$ cat src/rtl/add_n.sv
// N-bit ripple-carry adder with carry-in and carry-out, plus a one-cycle registered
// copy of the result and a signed-overflow flag for pipelined users.
module add_n #(
  parameter int N = 8
) (
  input  logic         clock,
  input  logic         reset_,
  input  logic [N-1:0] x,
  input  logic [N-1:0] y,
  input  logic         c_in,
  output logic [N-1:0] s,
  output logic         c_out,
  output logic [N-1:0] s_q,
  output logic         c_out_q,
  output logic         ovf_q
);

  logic        [N:0]   carry;
  logic signed [N-1:0] x_s;
  logic signed [N-1:0] y_s;
  logic signed [N-1:0] s_s;

  logic [N-1:0] s_p1;
  logic         c_out_p1;
  logic         ovf_p1;

  // Overflow in two's complement: like-signed operands whose sum changes sign.
  function automatic logic signed_ovf(input logic signed [N-1:0] a,
                                      input logic signed [N-1:0] b,
                                      input logic signed [N-1:0] sum);
    return (a[N-1] == b[N-1]) && (sum[N-1] != a[N-1]);
  endfunction

  // Stage p0: combinational ripple chain, valid regardless of clock or reset.
  assign carry[0] = c_in;

  genvar i;
  generate
    for (i = 0; i < N; i++) begin : g_fa
      assign s[i]       = x[i] ^ y[i] ^ carry[i];
      assign carry[i+1] = (x[i] & y[i]) | (x[i] & carry[i]) | (y[i] & carry[i]);
    end
  endgenerate

  assign c_out = carry[N];

  assign x_s = x;
  assign y_s = y;
  assign s_s = s;

  // Stage p1: registered result, cleared asynchronously by reset_.
  always_ff @(posedge clock or negedge reset_) begin
    if (!reset_) begin
      s_p1     <= '0;
      c_out_p1 <= 1'b0;
      ovf_p1   <= 1'b0;
    end else begin
      s_p1     <= s;
      c_out_p1 <= c_out;
      ovf_p1   <= signed_ovf(x_s, y_s, s_s);
    end
  end

  assign s_q     = s_p1;
  assign c_out_q = c_out_p1;
  assign ovf_q   = ovf_p1;

endmodule

$ cat config.mk
export PLATFORM = asap7
export DESIGN_NAME = add_n
export DESIGN_NICKNAME = d
export VERILOG_FILES = /design/src/rtl/add_n.sv
export SDC_FILE = /design/constraint.sdc
export NUM_CORES = 1
export LEC_CHECK = 0
export BUFFER_PORTS_ARGS = -buffer_cell BUFx3_ASAP7_75t_R
export CORE_AREA = 0.8 0.8 4.9 5.1
export CORNER = BC
export CTS_CLUSTER_SIZE = 16
export DETAILED_ROUTE_END_ITERATION = 8
export DIE_AREA = 0 0 5.7 5.9
export GPL_TIMING_DRIVEN = 0
export PLACE_DENSITY_LB_ADDON = 0.25
export SLEW_MARGIN = 25
export SYNTH_ARGS = -nofsm -noshare
export SYNTH_HDL_FRONTEND = slang
export SYNTH_SLANG_ARGS = --single-unit
$ cat constraint.sdc
# times in ps, capacitances in fF
create_clock -name clock -period 680 [get_ports clock]
set_clock_uncertainty 20 [all_clocks]
set_input_delay 170 -clock clock [delete_from_list [all_inputs] [get_ports clock]]
set_output_delay 170 -clock clock [all_outputs]
set_load 5 [all_outputs]
==> results of run 1 <==
flip-flops by register name (all words and copies together), names as in the netlist:
signal / flops
ovf_q: 1
s_q: 8
c_out_q: 1
cells by family after synthesis:
logic type,after synthesis
compound gates,1
fa+ha+maj,8
buf+inv,24
flops,10
other cells,1
simple gates,2
metal layers:
layer / vias up / GRT usage / share of wire
M2: 237 / 0.0649 / 0.23
M5: 0 / 0.0512 / 0.10
M3: 41 / 0.117 / 0.55
M4: 26 / 0.0185 / 0.10
M7: - / 0 / 0
M1: 188 / - / -
M6: 0 / 0 / 0
layout make-up:
| cell class | count | area [um2] | share of cell area |
|---|---|---|---|
| tap | 30 | 0.875 | 0.0747 |
| clock buffer | 4 | 0.394 | 0.0336 |
| inverter | 24 | 1.06 | 0.0909 |
| multi-input combinational | 11 | 1.91 | 0.163 |
| tie | 10 | 0.437 | 0.0374 |
| sequential | 10 | 3.79 | 0.324 |
| timing repair buffer | 37 | 3.24 | 0.276 |
worst max-delay path by stage:
stage                     start  depth (start not counted)    to  slack [ps]
after global placement     x[0]                         14  s[7]          56
after CTS                  x[0]                         14  s[7]          51
after detailed placement   x[0]                         14  s[7]          52
final                      x[0]                         14  s[7]          53
after floorplan            x[0]                         12  s[7]          83
after global routing       x[0]                         14  s[7]          37
worst max-delay path, cell delays in order:
cell and delay, ps:
BUFx3_ASAP7_75t_R 12, FAx1_ASAP7_75t_R 22, FAx1_ASAP7_75t_R 24, FAx1_ASAP7_75t_R 21, INVx1_ASAP7_75t_R 12, FAx1_ASAP7_75t_R 17
INVx1_ASAP7_75t_R 12, FAx1_ASAP7_75t_R 22, FAx1_ASAP7_75t_R 24, FAx1_ASAP7_75t_R 29, INVx2_ASAP7_75t_R 11, FAx1_ASAP7_75t_R 30
INVx1_ASAP7_75t_R 12, BUFx3_ASAP7_75t_R 18
cell usage in the layout, fill, tap and decap left out:
master | Yosys | routed
TIEHIx1_ASAP7_75t_R | 1 | 10
NOR2x1_ASAP7_75t_R | 1 | 1
BUFx3_ASAP7_75t_R | 0 | 37
AO21x2_ASAP7_75t_R | 1 | 1
DFFASRHQNx1_ASAP7_75t_R | 10 | 10
AND3x1_ASAP7_75t_R | 1 | 1
BUFx8_ASAP7_75t_R | 0 | 1
FAx1_ASAP7_75t_R | 8 | 8
INVx2_ASAP7_75t_R | 1 | 1
BUFx2_ASAP7_75t_R | 0 | 3
INVx1_ASAP7_75t_R | 23 | 23
power breakdown:
group          switching (mW)  total (mW)  internal, mW
registers             0.00109      0.0251        0.0240
logic                  0.0232      0.0392        0.0160
clock network         0.00724      0.0197        0.0125
total                  0.0315      0.0840        0.0525
==> results by stage, run 1 <==
Status:
- The run finished with clean final reports.

Layout:
- After the flow finishes, the layout carries non-filler instances totaling 126.
- The signed area change from the synthesized netlist to the final layout is 71.9%.
- The number of nets in the finished design is 124.
- After routing the design area is 11.7 um2.
- The utilization after layout is 0.714.
- In the final layout, the share of cells above drive strength 1 is 0.448.
- 0 antenna diodes ended up in the layout.
- The count of filler cells inserted in the layout is 93.

Placement:
- After detailed placement, the total cell area comes to 11.3 um2.
- The number of buffers added on ports is 37.
- The detailed placement HPWL is 118 um.
- The final RePlAce weighted congestion is 0.492.
- The pre-CTS setup slack is 51.8 ps.
- The placed cell count is 122.

Synth:
- The cell area after synthesis is 6.81 um2.
- Of the total synthesized cell area, the portion taken by XOR and XNOR cells is 0.
- The post-synthesis share of cell area spent on and, or, nand and nor gates is 0.0257.
- By count the netlist is led by INVx1_ASAP7_75t_R (23), DFFASRHQNx1_ASAP7_75t_R (10), FAx1_ASAP7_75t_R (8).
- Yosys attributes the largest share of cell area to DFFASRHQNx1_ASAP7_75t_R (56%), FAx1_ASAP7_75t_R (24%), INVx1_ASAP7_75t_R (15%), AO21x2_ASAP7_75t_R (1.5%), AND3x1_ASAP7_75t_R (1.3%).
- The gate count of the mapped netlist is 46.
- By instance count, the leading cell after synthesis is INVx1_ASAP7_75t_R.
- Of the total synthesized cell area, the portion taken by full adders, half adders and majority gates is 0.240.
- The post-synthesis register bit count is 10.
- The total number of yosys warnings is 1.
- The cell accounting for the most synthesized area is DFFASRHQNx1_ASAP7_75t_R.
- The largest family of logic cells by synthesized area is adder cells.
- The fraction of the mapped netlist area in compound gates is 0.0150.
- The top flip-flop cell by instance count after synthesis is DFFASRHQNx1_ASAP7_75t_R.
- In the synthesized netlist the async set-or-reset flop fraction comes to 1.00.
- The fraction of post-synthesis cell area in the top cell type by area is 0.557.
- Counting distinct cell types in the post-synthesis netlist gives 8.
- The portion of the post-synthesis area used by sequential elements is 0.557.
- In this run the mean area of a mapped cell was 0.148 um2.

Routing:
- The detailed router put a total of 28 um of wire on M2.
- Dividing the detail-routed via count by the number of cells gives 3.90.
- The remaining design rule violation count is 0.
- The detailed-routed wire length on M3 is 66 um.
- The M4 wire length is 12 um.
- The total detailed-routing wirelength is 120 um.
- After detailed routing, the average wire length per cell comes to 0.952 um.
- The count of nets left with antenna violations once routing finished came out at 0.
- In this run, the number of DRC markers left after iteration 0 of detailed routing was 9.
- The via count is 492.
- The number of iterations in the first detailed-routing pass is 4.

Hold path:
- The worst hold path class is in -> async.

Job:
- Max-cap violations in this run came to 0.

Die:
- The count of standard-cell rows is 15.
- The standard cell core area is 16.4 um2.
- The number of ports placed on the die boundary is 38.
- The floorplan step defined a die boundary enclosing 33.6 um2.
- The chip height is 5.90 um.
- The initial utilization of the core area, before any placement, comes to 0.415.
- The die is 5.70 um wide.

Clock network:
- The buffer count from post-CTS setup fixing is 0.
- The number of hold-repair buffers added at the cts stage is 0.
- The number of cells upsized or downsized after cts is 0.
- The total number of clock tree sinks is 10.
- The clock tree root buffer cell is BUFx2_ASAP7_75t_R.
- The depth of the CTS H-tree is 1.
- After clock tree synthesis, the clock-pin slew on the worst setup and hold paths is 13 ps.
- The number of CTS-inserted buffers is 3.
- The clock tree from TritonCTS is done.
- The buffer depth of the longest clock path is 2.

Power and ir drop:
- Across the VDD grid, the largest voltage drop is 1520 uV.
- The power density over the cells is 7180 nW/um2.
- In this run the static leakage power is 5.65 nW.
- The overall power of the completed layout is 84.0 uW.

Global route:
- The first global-routing pass estimated 209 um of wire.
- The combined global-route utilization of all metal layers is 0.0509.
- The overflow left after global routing is 0.
- The pin count of the biggest net entering global routing is 11.
- The via count of the first global-routing pass is 594.

Timing:
- Dividing the final minimum period by the clock period gives 0.922.
- Setup violations remaining at the end of the flow were counted as 0.
- The time the worst path needs with I/O delays and setup is 627 ps.
- The final-layout worst hold slack is 115 ps.
- The summed negative setup slack over all endpoints is 0 ps.
- The minimum setup slack in the final design is 53.3 ps.
- The maximum clock frequency is 1.60 GHz.
- Setup repair after global routing left no endpoint under its margin.
- The final-report max-slew violation count came to 0.
- The worst max-slew margin expressed relative to the limit is 0.867.
- For the pin with the worst max-slew slack, the measured transition is 42.4 ps.
- The number of hold violations in the final report is 0.

Critical path:
- The biggest fanout along the worst timing path is 2.
- STA classifies the critical path endpoint as an output pin.
- The worst setup path is launched from an input pin.
- STA puts the critical path data arrival time at 437 ps.
- The critical path required time is 490 ps.
- The critical setup path kind is in -> out.
(Power assumes the default switching activity.)
==> inputs of run 2 (changes only) <==
- ABC_AREA: not set -> 1
- CORE_AREA: 0.8 0.8 4.9 5.1 -> not set
- CORE_MARGIN: not set -> 1.2
- CORE_UTILIZATION: not set -> 41
- DIE_AREA: 0 0 5.7 5.9 -> not set
- clock period: 680 -> 630 ps (I/O delays scaled with it)
==> results by stage, run 2 <==
Routing:
- The detail-routed via count per cell is 3.96.
- The per-cell routed wire length is 1.10 um.
- The number of iterations in the first detailed-routing pass is 2.
- After detailed routing, the number of remaining DRC violations is 0.
- The via count is 499.
- The initial detailed-routing violation count is 9.
- Once detail routing completed, the nets flagged for antenna violations numbered 0.
- Summed over all layers, the routed wires come to 138 um.

Die:
- During I/O placement, the number of pins put on the boundary was 38.
- The die outline width is 6.54 um.
- The count of standard-cell rows is 14.
- The initial utilization of the core area, before any placement, comes to 0.459.
- The floorplan step set the die height to 6.54 um.
- The die covers 42.8 um2.
- In this run the standard cell core region covers 15.3 um2.

Synth:
- The commonest cells after synthesis are INVx1_ASAP7_75t_R (25), DFFASRHQNx1_ASAP7_75t_R (10), FAx1_ASAP7_75t_R (8).
- Counting distinct cell types in the post-synthesis netlist gives 7.
- The synthesized design spends more area on one cell type than any other, namely DFFASRHQNx1_ASAP7_75t_R.
- The most frequently used cell type in the post-synthesis netlist is INVx1_ASAP7_75t_R.
- For this run, the number of Yosys warnings is 1.
- The mapped netlist covers 7.03 um2.
- The proportion of synthesized flip-flops having asynchronous set or reset is 1.00.
- Ranked by total cell area, the synthesized netlist is headed by DFFASRHQNx1_ASAP7_75t_R (54%), FAx1_ASAP7_75t_R (23%), INVx1_ASAP7_75t_R (16%), AOI21x1_ASAP7_75t_R (3.3%), NOR2x2_ASAP7_75t_R (2.1%).
- The average instance area after synthesis is 0.146 um2.
- The gate count of the mapped netlist is 48.
- Counting flops and latches in the post-synthesis netlist gives 10.
- In the synthesized netlist the dominant register cell turns out to be DFFASRHQNx1_ASAP7_75t_R.
- The portion of the post-synthesis area used by sequential elements is 0.539.
- Of the post-synthesis cell area, the dominant cell type holds 0.539.

Timing:
- At the pin with the least slew margin, the transition time is 61.9 ps.
- For this run, the top clock speed supported by timing is 1.64 GHz.
- The final worst-path cycle share is 0.970.
- Setup repair after global routing left no endpoint under its margin.
- Setup violations remaining at the end of the flow were counted as 0.
- The number of hold violations in the final report is 0.
- The worst max-slew margin expressed relative to the limit is 0.806.
- The final-report max-slew violation count was 0.
- The summed negative setup slack over all endpoints is 0 ps.
- The time the worst path needs with I/O delays and setup is 611 ps.
- The final-layout worst hold slack is 102 ps.

Layout:
- The footprint of the multi-input gates is 2.01 um2.
- The most common cell after layout, fill and taps aside is BUFx3_ASAP7_75t_R.
- The signed area change from the synthesized netlist to the final layout is 68.9%.
- The proportion of layout cells with a drive suffix above 1 is 0.439.
- The number of antenna repair diodes is 0.
- The footprint of the flip-flops and latches is 3.79 um2.
- The flip-flop count of the largest register, all copies and words added is 8.
- At the end of the flow, the number of nets in the layout was 126.
- The top cell types in the final layout, fill and taps aside, are BUFx3_ASAP7_75t_R (37), INVx1_ASAP7_75t_R (25), DFFASRHQNx1_ASAP7_75t_R (10), TIEHIx1_ASAP7_75t_R (10), FAx1_ASAP7_75t_R (8).
- Fill cells in the final layout number 81.

Power and ir drop:
- Summed over all cells, the static leakage comes to 5.71 nW.
- The maximum vdd ir drop is 1630 uV.
- Power spread over the standard cell area amounts to 7800 nW/um2.

Placement:
- The HPWL after detailed placement is 138 um.
- The number of buffers added on ports is 37.
- The final RePlAce weighted congestion is 0.482.

Critical path:
- The critical path in this run is classified as in -> out.
- The number of buffers and inverters on the critical path is 6.
- Along the worst path, the maximum fanout reaches 2.
- Traced cell by cell, the critical path runs through BUFx3 -> FAx1 -> FAx1 -> FAx1 -> INVx1 -> FAx1 -> INVx1 -> FAx1 -> FAx1 -> FAx1 -> INVx4 -> FAx1 -> INVx1 -> BUFx3.
- STA puts the critical path data arrival time at 433 ps.
- The slowest stage cell on the critical path is FAx1_ASAP7_75t_R.
- STA puts the critical path data required time at 453 ps.
- The cell occurring most often along the worst timing path is FAx1_ASAP7_75t_R.
- The worst setup path is captured at an output pin.
- The launching element type of the critical path is an input pin.
- On the worst path, the slowest cell contributes a delay of 38 ps.
- In this design, the largest share of critical-path delay is due to adder cells.

Clock network:
- In this run the deepest clock path goes through 2 buffers.
- The total number of clock tree sinks is 10.
- Once the clock tree was built, the resizer swapped 0 gates to a different size.
- TritonCTS built the clock tree.
- The number of hold-repair buffers added at the cts stage is 0.
- The number of CTS-inserted buffers is 3.
- The depth of the CTS H-tree is 1.
- Clock-pin slew was measured on the worst setup and hold paths at 14 ps.
- The clock tree root buffer cell is BUFx2_ASAP7_75t_R.
- Buffers added to address setup during post-CTS repair amount to 0.

Global route:
- The pin count of the biggest net entering global routing is 11.
- For this run the aggregate overflow at the end of global routing stands at 0.
- Across every metal layer, demand over resource in global routing totals 0.0423.
- The via count of the first global-routing pass is 578.
- The wire length of the first global-routing pass is 216 um.

Job:
- The max-capacitance violation count is 0.

Status:
- The flow ran to the end, and the final reports show no timing, DRC or antenna violations.

Hold path:
- The worst hold path class is in -> async.
## run 2: kinds of logic after synthesis
family,share of synthesized area
buffers and inverters,0.168
DFF,0.539
adders and majority gates,0.232
AOI/OAI and AO/OA,0.0332
and+or+nand+nor,0.0207
other,0.00622
## run 2: where the power goes
group / total [mW] / internal [mW] / leakage [nW] / switching, mW
registers: 0.0275 / 0.0263 / 1.19 / 0.00118
logic: 0.0436 / 0.0176 / 4.24 / 0.0260
clock network: 0.0215 / 0.0135 / 0.283 / 0.00801
## run 2: through the flow
| step | std cells | power, mW | setup WS, ps | util | cell area (um2) |
|---|---|---|---|---|---|
| 3_3_place_gp | 122 | 0.0718 | 22.4 | 0.750 | 11.5 |
| 5_1_grt | 126 | 0.0956 | 4.05 | 0.775 | 11.9 |
| 2_1_floorplan | 57 | 0.0530 | 49.2 | - | 7.42 |
| 4_1_cts | 126 | 0.0934 | 15.1 | 0.775 | 11.9 |
| 6_report | 126 | 0.0925 | 19.2 | 0.775 | 11.9 |
| 3_5_place_dp | 122 | 0.0723 | 15.1 | 0.750 | 11.5 |
## run 2: final cells by class
class,count,share of cell area
clock buffer,4,0.0332
inverter,26,0.0995
multi-input combinational,11,0.170
sequential,10,0.319
tap,28,0.0688
tie,10,0.0369
timing repair buffer,37,0.273
## run 2: worst paths after layout
| kind | startpoint | to | slack [ps] | depth (start not counted) |
|---|---|---|---|---|
| setup / recovery | x[0] | s[7] | 19 | 14 |
| min in group clock | y[3] | s_q[3]$_DFF_PN0_ | 127 | 3 |
| max in group asynchronous | reset_ | s_q[2]$_DFF_PN0_ | 476 | 1 |
| hold / removal | reset_ | ovf_q$_DFF_PN0_ | 102 | 1 |
## run 2: layer usage
metal,up-vias,wire length [um],GRT usage,part of all wire
M1,192,-,-,-
M2,240,35,0.0576,0.25
M3,46,58,0.0747,0.42
M4,21,21,0.0260,0.15
M5,0,22,0.0554,0.16
M6,0,0,0,0
M7,-,0,0,0
==> inputs of run 3 (changes only) <==
- CORE_UTILIZATION: 41 -> 43
- CTS_BUF_LIST: not set -> BUFx4_ASAP7_75t_R BUFx8_ASAP7_75t_R
- MAX_ROUTING_LAYER: not set -> M5
==> results by stage, run 3 (synthesized netlist as in run 2, its figures left out) <==
Layout:
- Counting the fill cells in the layout gives 84.
- The most common cell after layout, fill and taps aside is BUFx3_ASAP7_75t_R.
- The register with the most flip-flops in the layout has 8 of them.
- Of the cells placed in the final design, the portion with a size suffix greater than 1 is 0.439.
- The footprint of the multi-input gates is 2.01 um2.
- The number of antenna repair diodes is 0.
- Relative to the synthesized area, the layout overhead comes to 70.1%.
- Once layout is complete, the cells apart from fillers number 126.
- In the final design database the tool counted 126 nets.
- In the layout the commonest cells are BUFx3_ASAP7_75t_R (37), INVx1_ASAP7_75t_R (25), DFFASRHQNx1_ASAP7_75t_R (10), TIEHIx1_ASAP7_75t_R (10), FAx1_ASAP7_75t_R (8).
- The sequential cells in the finished layout cover a total of 3.79 um2.

Placement:
- At the end of routability-driven placement, the weighted congestion stood at 0.487.
- Once detailed placement completed, the half-perimeter wirelength came to 133 um.
- Buffers placed on the I/O ports in this run total 37.
- The number of placed instances, taps included, is 122.

Timing:
- The final worst-path cycle share is 0.965.
- The final-report max-slew violation count came to 0.
- The maximum clock frequency is 1.65 GHz.
- The worst max-slew margin expressed relative to the limit is 0.806.
- The number of hold violations in the final report is 0.
- Setup repair after global routing left no endpoint under its margin.
- The summed negative setup slack over all endpoints is 0 ps.
- The final setup violation count is 0.
- The time the worst path needs with I/O delays and setup is 608 ps.
- The slew at the pin closest to its max-slew limit is 62.1 ps.

Die:
- The count of standard-cell rows is 14.
- For this configuration, the core starts out at a cell density of 0.465.
- The standard cell core area is 15.1 um2.
- Pin placement for this block handled 38 I/O pins.
- The die covers 41.5 um2.
- In this run the horizontal extent of the chip is 6.44 um.
- The chip height is 6.44 um.

Hold path:
- In this run the worst hold path is classified as in -> async.

Power and ir drop:
- In this run the static leakage power is 5.81 nW.
- For this design the ratio of total power to cell area is 8150 nW/um2.
- The share of total power dissipated in the clock network is 0.269.
- The overall power of the completed layout is 97.5 uW.
- The share of total power dissipated in sequential elements is 0.283.
- Of the total power, combinational logic draws 0.448.
- The maximum vdd ir drop is 2090 uV.
- The total net switching power is 35.1 uW.
- Internal power comes to 62.3 uW.
- The switching share of power is 0.361.

Critical path:
- For this run, the slowest stage of the critical path takes 39 ps.
- The worst setup path is launched from an input pin.
- The slowest stage cell on the critical path is FAx1_ASAP7_75t_R.
- The biggest fanout along the worst timing path is 2.
- The number of buffers and inverters on the critical path is 6.
- By instance count, the cell type seen most on the critical path is FAx1_ASAP7_75t_R.
- Data arrives at the worst endpoint at 430 ps.
- The critical path endpoint category is an output pin.
- The critical setup path kind is in -> out.
- The kind of cell with the highest combined delay along the critical path is adder cells.
- For the worst setup path, the data required time is 453 ps.
- The signal on the critical path passes through BUFx3 -> FAx1 -> FAx1 -> FAx1 -> INVx1 -> FAx1 -> INVx1 -> FAx1 -> FAx1 -> FAx1 -> INVx4 -> FAx1 -> INVx1 -> BUFx3.

Routing:
- The detail-routed via count per cell is 3.83.
- The count of nets left with antenna violations once routing finished came out at 0.
- The routed design has 133 um of wire.
- The initial detailed-routing violation count is 12.
- The number of iterations in the first detailed-routing pass is 2.
- Dividing the detail-routed wire length by the instance count gives 1.06 um.
- For this block, the via count after detailed routing is 482.
- The remaining design rule violation count is 0.

Clock network:
- Clock-pin slew was measured on the worst setup and hold paths at 11 ps.
- Post-CTS timing repair inserted 0 buffers for setup.
- TritonCTS built the clock tree.
- Gates resized during post-CTS repair numbered 0.
- The clock tree root buffer cell is BUFx4_ASAP7_75t_R.
- In this run the number of H-tree levels came out at 1.
- Clock tree synthesis inserted a total of 3 buffers.
- The number of hold-repair buffers added at the cts stage is 0.
- In this run the deepest clock path goes through 2 buffers.
- The total number of clock tree sinks is 10.

Status:
- The flow ran to the end, and the final reports show no timing, DRC or antenna violations.

Job:
- Across the run, the number of max-cap violations was 0.

Global route:
- The via count of the first global-routing pass came to 535.
- The global-route track usage on M3 is 0.0866.
- Entering global routing, the biggest net connects 11 pins.
- The routing usage on M4 is 0.0283.
- The first global-routing pass estimated 229 um of wire.
- Across every metal layer, demand over resource in global routing totals 0.0601.
- The overflow left after global routing is 0.
- M3 is the most crowded layer.
- The global-route M2 utilization is 0.0682.
-- run 3: cell count changes in the layout (fill, tap and decap cells not counted) --
cell               before  now
BUFx4_ASAP7_75t_R       0    3
BUFx2_ASAP7_75t_R       3    0
-- run 3: worst max path at each step --
stage	start	to	slack, ps	depth (start not counted)
after global placement	x[0]	s[7]	22	14
after detailed placement	x[0]	s[7]	19	14
final	x[0]	s[7]	22	14
after CTS	x[0]	s[7]	20	14
after global routing	x[0]	s[7]	6	14
after floorplan	x[0]	s[7]	49	12
-- run 3: area by class of cell --
class,count,area share
flip-flops and latches,10,0.317
well taps,28,0.0683
repair buffers,37,0.271
multi-input cells,11,0.168
tie cells,10,0.0366
inverters,26,0.0988
clock buffers,4,0.0402
-- run 3: power groups by stage --
stage	clock network (mW)	logic (mW)	registers [mW]
2_1_floorplan	0	0.0251	0.0279
3_3_place_gp	0	0.0438	0.0279
3_5_place_dp	0	0.0442	0.0280
4_1_cts	0.0263	0.0443	0.0276
5_1_grt	0.0272	0.0456	0.0278
6_report	0.0262	0.0437	0.0275
-- run 3: metal layers --
layer	vias up	wire, um	share of wire
M1	192	-	-
M2	217	33	0.25
M3	52	62	0.47
M4	21	19	0.14
M5	0	18	0.14
M6	0	0	0
M7	-	0	0
-- run 3: stage by stage --
step	hold slack [ps]	setup slack [ps]	area [um2]	utilization
2_1_floorplan	121	49.2	7.42	-
3_3_place_gp	141	22.3	11.5	0.760
3_5_place_dp	142	19.5	11.5	0.760
4_1_cts	96.7	19.5	12.0	0.792
5_1_grt	96.4	6.31	12.0	0.792
6_report	96.7	22.1	12.0	0.792
